## src/rtl/arbitro_balance_pkg.sv

```systemverilog
// Shared constants, FSM encodings and result type for the ATM balance arbiter.
package arbitro_balance_pkg;

    localparam int N_CAJEROS = 4;
    localparam int N_CUENTAS = 16;
    localparam int MONTO_W   = 32;
    localparam int BAL_W     = 64;
    localparam int CTA_W     = 4;
    localparam int IDX_W     = 2;

    localparam logic [1:0] ST_IDLE = 2'd0;
    localparam logic [1:0] ST_LEER = 2'd1;
    localparam logic [1:0] ST_CALC = 2'd2;
    localparam logic [1:0] ST_RESP = 2'd3;

    // Outcome of one transaction: exactly one flag set, valor is the balance to report.
    typedef struct packed {
        logic             ok;
        logic             insuf;
        logic             desb;
        logic [BAL_W-1:0] valor;
    } resultado_t;

    // One-hot to binary index; input is guaranteed one-hot by the picker.
    function automatic logic [IDX_W-1:0] onehot_a_idx(input logic [N_CAJEROS-1:0] oh);
        logic [IDX_W-1:0] idx;
        idx = '0;
        for (int i = 0; i < N_CAJEROS; i++) begin
            if (oh[i]) idx = IDX_W'(i);
        end
        return idx;
    endfunction

endpackage

```

## src/rtl/arbitro_balance_rr.sv

```systemverilog
// Round-robin picker: first requester scanning upward from ptr+1, wrapping.
module rr_prioridad
    import arbitro_balance_pkg::*;
(
    input  logic [N_CAJEROS-1:0] req,
    input  logic [IDX_W-1:0]     ptr,
    output logic [N_CAJEROS-1:0] gnt,
    output logic                 vld
);

    logic [IDX_W-1:0] idx;

    // Offsets 1..4 from ptr; offset 4 wraps back onto ptr itself, giving it lowest priority.
    always_comb begin
        gnt = '0;
        vld = 1'b0;
        idx = '0;
        for (int i = 1; i <= N_CAJEROS; i++) begin
            idx = ptr + IDX_W'(i);
            if (!vld && req[idx]) begin
                gnt[idx] = 1'b1;
                vld      = 1'b1;
            end
        end
    end

endmodule

```

## src/rtl/arbitro_balance.sv

```systemverilog
// Four-ATM arbiter over sixteen 64-bit account balances, one transaction in flight.
module arbitro_balance
    import arbitro_balance_pkg::*;
(
    input  logic                         clk,
    input  logic                         rst,
    input  logic [N_CAJEROS-1:0]         REQ,
    input  logic [N_CAJEROS-1:0]         TIPO_TRANS,
    input  logic [N_CAJEROS*MONTO_W-1:0] MONTO,
    input  logic [N_CAJEROS*CTA_W-1:0]   CUENTA,
    input  logic                         CARGA_STB,
    input  logic [CTA_W-1:0]             CARGA_CUENTA,
    input  logic [BAL_W-1:0]             CARGA_VALOR,
    output logic [N_CAJEROS-1:0]         GNT,
    output logic                         DONE,
    output logic                         BALANCE_ACTUALIZADO,
    output logic                         FONDOS_INSUFICIENTES,
    output logic                         DESBORDE,
    output logic [BAL_W-1:0]             BALANCE_OUT
);

    logic [1:0]           estado;
    logic [IDX_W-1:0]     ptr;
    logic [IDX_W-1:0]     win;
    logic                 tipo_l;
    logic [MONTO_W-1:0]   monto_l;
    logic [CTA_W-1:0]     cuenta_l;
    logic [BAL_W-1:0]     bal_trab;
    resultado_t           res_p1;
    logic                 vld_p1;
    logic [BAL_W-1:0]     saldos [N_CUENTAS];

    logic [N_CAJEROS-1:0] rr_gnt;
    logic                 rr_vld;
    logic [IDX_W-1:0]     rr_idx;

    // Deposit rejects on carry out of 64 bits; withdrawal rejects when amount exceeds balance.
    function automatic resultado_t calcular(input logic tipo,
                                            input logic [MONTO_W-1:0] monto,
                                            input logic [BAL_W-1:0] bal);
        resultado_t       r;
        logic [BAL_W:0]   suma;
        logic [BAL_W-1:0] monto_ext;
        r         = '0;
        monto_ext = {{(BAL_W-MONTO_W){1'b0}}, monto};
        suma      = {1'b0, bal} + {1'b0, monto_ext};
        if (!tipo) begin
            if (suma[BAL_W]) begin
                r.desb  = 1'b1;
                r.valor = bal;
            end else begin
                r.ok    = 1'b1;
                r.valor = suma[BAL_W-1:0];
            end
        end else if (monto_ext <= bal) begin
            r.ok    = 1'b1;
            r.valor = bal - monto_ext;
        end else begin
            r.insuf = 1'b1;
            r.valor = bal;
        end
        return r;
    endfunction

    rr_prioridad u_rr (
        .req (REQ),
        .ptr (ptr),
        .gnt (rr_gnt),
        .vld (rr_vld)
    );

    assign rr_idx = onehot_a_idx(rr_gnt);

    // Transaction FSM; CALC spends two cycles so the 64-bit add is registered before the write.
    always_ff @(posedge clk) begin
        if (rst) begin
            estado               <= ST_IDLE;
            ptr                  <= IDX_W'(N_CAJEROS - 1);
            win                  <= '0;
            tipo_l               <= 1'b0;
            monto_l              <= '0;
            cuenta_l             <= '0;
            bal_trab             <= '0;
            res_p1               <= '0;
            vld_p1               <= 1'b0;
            GNT                  <= '0;
            DONE                 <= 1'b0;
            BALANCE_ACTUALIZADO  <= 1'b0;
            FONDOS_INSUFICIENTES <= 1'b0;
            DESBORDE             <= 1'b0;
            BALANCE_OUT          <= '0;
            for (int i = 0; i < N_CUENTAS; i++) saldos[i] <= '0;
        end else begin
            case (estado)
                ST_IDLE: begin
                    if (CARGA_STB) begin
                        saldos[CARGA_CUENTA] <= CARGA_VALOR;
                    end else if (rr_vld) begin
                        win      <= rr_idx;
                        ptr      <= rr_idx;
                        tipo_l   <= TIPO_TRANS[rr_idx];
                        monto_l  <= MONTO[rr_idx*MONTO_W +: MONTO_W];
                        cuenta_l <= CUENTA[rr_idx*CTA_W +: CTA_W];
                        GNT      <= rr_gnt;
                        estado   <= ST_LEER;
                    end
                end
                // ---- stage p0: fetch balance of the latched account ----
                ST_LEER: begin
                    bal_trab <= saldos[cuenta_l];
                    estado   <= ST_CALC;
                end
                // ---- stage p1: arithmetic result, then commit with DONE ----
                ST_CALC: begin
                    if (!vld_p1) begin
                        res_p1 <= calcular(tipo_l, monto_l, bal_trab);
                        vld_p1 <= 1'b1;
                    end else begin
                        vld_p1 <= 1'b0;
                        if (res_p1.ok) saldos[cuenta_l] <= res_p1.valor;
                        DONE                 <= 1'b1;
                        BALANCE_ACTUALIZADO  <= res_p1.ok;
                        FONDOS_INSUFICIENTES <= res_p1.insuf;
                        DESBORDE             <= res_p1.desb;
                        BALANCE_OUT          <= res_p1.valor;
                        estado               <= ST_RESP;
                    end
                end
                ST_RESP: begin
                    if (!REQ[win]) begin
                        GNT                  <= '0;
                        DONE                 <= 1'b0;
                        BALANCE_ACTUALIZADO  <= 1'b0;
                        FONDOS_INSUFICIENTES <= 1'b0;
                        DESBORDE             <= 1'b0;
                        BALANCE_OUT          <= '0;
                        estado               <= ST_IDLE;
                    end
                end
                default: estado <= ST_IDLE;
            endcase
        end
    end

endmodule

```

## config.mk

```make
export PLATFORM = ihp-sg13g2
export DESIGN_NAME = arbitro_balance
export DESIGN_NICKNAME = d
export VERILOG_FILES = /design/src/rtl/arbitro_balance_pkg.sv /design/src/rtl/arbitro_balance_rr.sv /design/src/rtl/arbitro_balance.sv
export SDC_FILE = /design/constraint.sdc
export NUM_CORES = 2
export LEC_CHECK = 0
export BUFFER_PORTS_ARGS = -buffer_cell sg13g2_buf_2
export CAP_MARGIN = 20
export CORE_MARGIN = 20
export CORE_UTILIZATION = 50
export CTS_CLUSTER_SIZE = 7
export DETAILED_ROUTE_END_ITERATION = 10
export HOLD_SLACK_MARGIN = 0.06
export PLACE_DENSITY = 0.73
export SYNTH_ARGS = -nofsm -noshare
export SYNTH_HDL_FRONTEND = slang
export SYNTH_SLANG_ARGS = --single-unit
```

## constraint.sdc

```tcl
create_clock -name clk -period 2.22 [get_ports clk]
set_clock_uncertainty 0.2 [all_clocks]
set_input_delay 0 -clock clk [delete_from_list [all_inputs] [get_ports clk]]
set_output_delay 0 -clock clk [all_outputs]
set_load 0.01 [all_outputs]
```

==> metrics.cfg <==
[run_status]
status=finished with violations
violations=max-fanout violations, negative setup slack

[power]
power_leakage_nw=6281
power.density_nw_per_um2=389.1
ir_drop_mv=9.912

[job]
cap_violations=0

[cells_and_area]
nets=9700
utilization_pct=66.50
multi_input_area_um2=50370
fillers=10215
seq_area_um2=62300
drive_above_1_share_pct=13.32
final_common_cell=tiehi
syn_to_final_growth_pct=31.28
layout_common_cells=tiehi, dfrbpq_1, o21ai_1, nand3_1, buf_1

[place]
port_buffers=294
place_congestion=0.5494
place_ws_ns=-0.2470
dp_hpwl_um=224200

[global_routing]
antenna_found_initial=1
grt_overflow=0
first_global_vias=61055
grt_usage_pct=14.23
grt_pass1_wl_um=471200
grt_max_degree=17

[clock_network]
cts_tree=built
h-tree-depth=5
clk_path_buf_depth=4
cts_buffers=231
clk_pin_slew_worst_paths_ns=0.03
cts.sinks=1271
cts_root_buffer=buf_16
clk_latency_ns=0.44

[drt]
final_antenna_net_count=0
dr_wl_metal3_um=145600
first_pass_iters=5
vias=63739
post-route-drc-count=0
wl_metal2_um=152200
drt_iter0_drc=5862
wl_per_cell_um=34.94
vias_per_cell=6.716
wl_metal4_um=32310
wirelength_um=331600

[synth]
synth_warnings=1
avgSynthCellArea_um2=18.11
yosys_register_bits=1271
yosysUniqueCellTypes=37
syn_area_um2=120000
ys_seq_area_share_pct=51.89
synth_flop_cell=dfrbpq_1
syn-instance-count=6626

[floorplan]
die_w_um=529.9
coreArea_um2=236900
row_count=128
taps=0
dieArea_um2=280800
io_pins=295
die_y_um=529.9
start_util_pct=50.65

[timing]
period_minus_slack_ns=2.480
setup-tns-final_ns=-10.75
rsz0062_at_grt=true
setup_slack_ns=-0.2595
finalCritPeriodShare_pct=111.7
setup_viol=75
finalHoldViolCount=0
max_freq_mhz=403.3
tightest_slew_ns=0.5895
slew-limit-headroom_pct=76.49
drv_slew=0
fanout_violations=1

[worst_hold_path]
hold_depth=2
min_path_type=reg -> reg

[worst_setup_path]
cp_max_fo=5
cp_data_arrival_time_ns=2.59
end_kind=flip-flop
worst_r2r_path_depth=18
startpoint_type=flip-flop
worstPathRequired_ns=2.33
worstSetupPathType=reg -> reg

## synth_stat cells (3+ instances only)
cell / instances / area share, %
nand4_1: 22 / 0.20
nor4_1: 16 / 0.15
o21ai_1: 1237 / 9.4
nand3_1: 1151 / 8.7
nor3_1: 88 / 0.67
mux4_1: 321 / 10
nor2_1: 248 / 1.5
a22oi_1: 67 / 0.61
nor3_2: 8 / 0.11
nand3b_1: 15 / 0.16
or2_1: 32 / 0.24
and3_1: 13 / 0.14
xor2_1: 23 / 0.28
a221oi_1: 80 / 0.97
buf_16: 3 / 0.11
buf_8: 26 / 0.51
nand2b_1: 58 / 0.44
xnor2_1: 66 / 0.80
buf_1: 734 / 4.4
nand2_1: 267 / 1.6
buf_4: 31 / 0.37
and2_1: 94 / 0.71
buf_2: 124 / 0.94
a21oi_1: 371 / 2.8
inv_1: 69 / 0.31
dfrbpq_1: 1271 / 52
or4_1: 8 / 0.097
nor2b_1: 97 / 0.73
or3_1: 16 / 0.17
a21o_1: 41 / 0.43
and4_1: 13 / 0.16
mux2_1: 9 / 0.14
## repair_timing
item	CTS	global route
hold buffers	339	21
hold endpoints to repair	1090	56
pin swaps	90	148
resized for setup	106	259
endpoints found under the setup margin	177	1048
setup buffers	75	91
## worst max-delay path, stage by stage, from the launching register on
cell	delay (ns)
dfrbpq_2	0.20
xnor2_1	0.14
nand4_1	0.17
buf_2	0.13
buf_1	0.08
nor2_2	0.06
nand4_1	0.09
buf_2	0.11
buf_1	0.07
or3_1	0.14
o21ai_1	0.14
buf_1	0.12
a22oi_1	0.09
nor3_2	0.14
buf_8	0.11
or2_2	0.12
buf_1	0.09
o21ai_1	0.06
a21oi_1	0.08
## routing by layer
layer	track usage [%]	vias to the layer above	part of all wire [%]
Metal1	-	29670	-
Metal2	33.01	29970	46
Metal3	23.00	3934	44
Metal4	1.879	165	9.7
Metal5	0.1067	-	0.47
## power breakdown
part           internal (mW)  switching, mW  total, mW
sequential              31.6          0.253       31.8
clock                   15.8           7.61       23.4
combinational           3.03           3.00       6.03
total                   50.4           10.9       61.3
## flip-flops by register name, summed over array words and instances, names as in the netlist, 2 cells and up
| name | count |
|---|---|
| BALANCE_OUT | 64 |
| monto_l | 32 |
| cuenta_l | 4 |
| bal_trab | 64 |
| res_p1 | 67 |
| ptr | 2 |
| GNT | 4 |
| saldos | 1024 |
| estado | 2 |
| win | 2 |
## worst paths after layout
kind	start	slack (ns)	to
hold / removal	saldos[15][62]$_SDFFCE_PN0P_	0.08	saldos[15][62]$_SDFFCE_PN0P_
setup / recovery	monto_l[21]$_SDFFE_PP0P_	-0.26	res_p1[59]$_SDFFE_PP0P_
hold reg to reg	saldos[15][62]$_SDFFCE_PN0P_	0.08	saldos[15][62]$_SDFFCE_PN0P_
setup reg to reg	monto_l[21]$_SDFFE_PP0P_	-0.26	res_p1[59]$_SDFFE_PP0P_
## per-stage QoR
stage               hold slack [ns]  power [mW]  std cells  cell area (µm²)
global placement            0.04279       36.95       8743           137600
floorplan                  -0.02571       35.55       7896           129300
CTS                         0.06201       60.55       9396           155300
global route                0.05334       62.37       9490           157500
detailed placement          0.04335       37.01       8743           137600
finish                      0.08416       61.29       9491           157500
## cell type report
class / instances / area share, %
Antenna cell: 2 / 0.006911
Inverter: 69 / 0.2419
Clock buffer: 245 / 6.968
Multi-Input combinational cell: 4367 / 31.98
Sequential cell: 1271 / 39.55
Tie cell: 1271 / 5.856
Timing Repair Buffer: 2266 / 15.40
## kinds of logic (layout without fill, tap and decap cells)
logic type,after synthesis,in the layout,share of synthesized area [%]
xor+xnor,89,89,1.077
other cells,1,1273,0.006048
mux,330,330,10.33
flops,1271,1271,51.89
buf+inv,987,2580,6.689
compound gates,1798,1798,14.19
simple gates,2150,2150,15.82
Note: power is estimated with default switching activity, not from simulation.
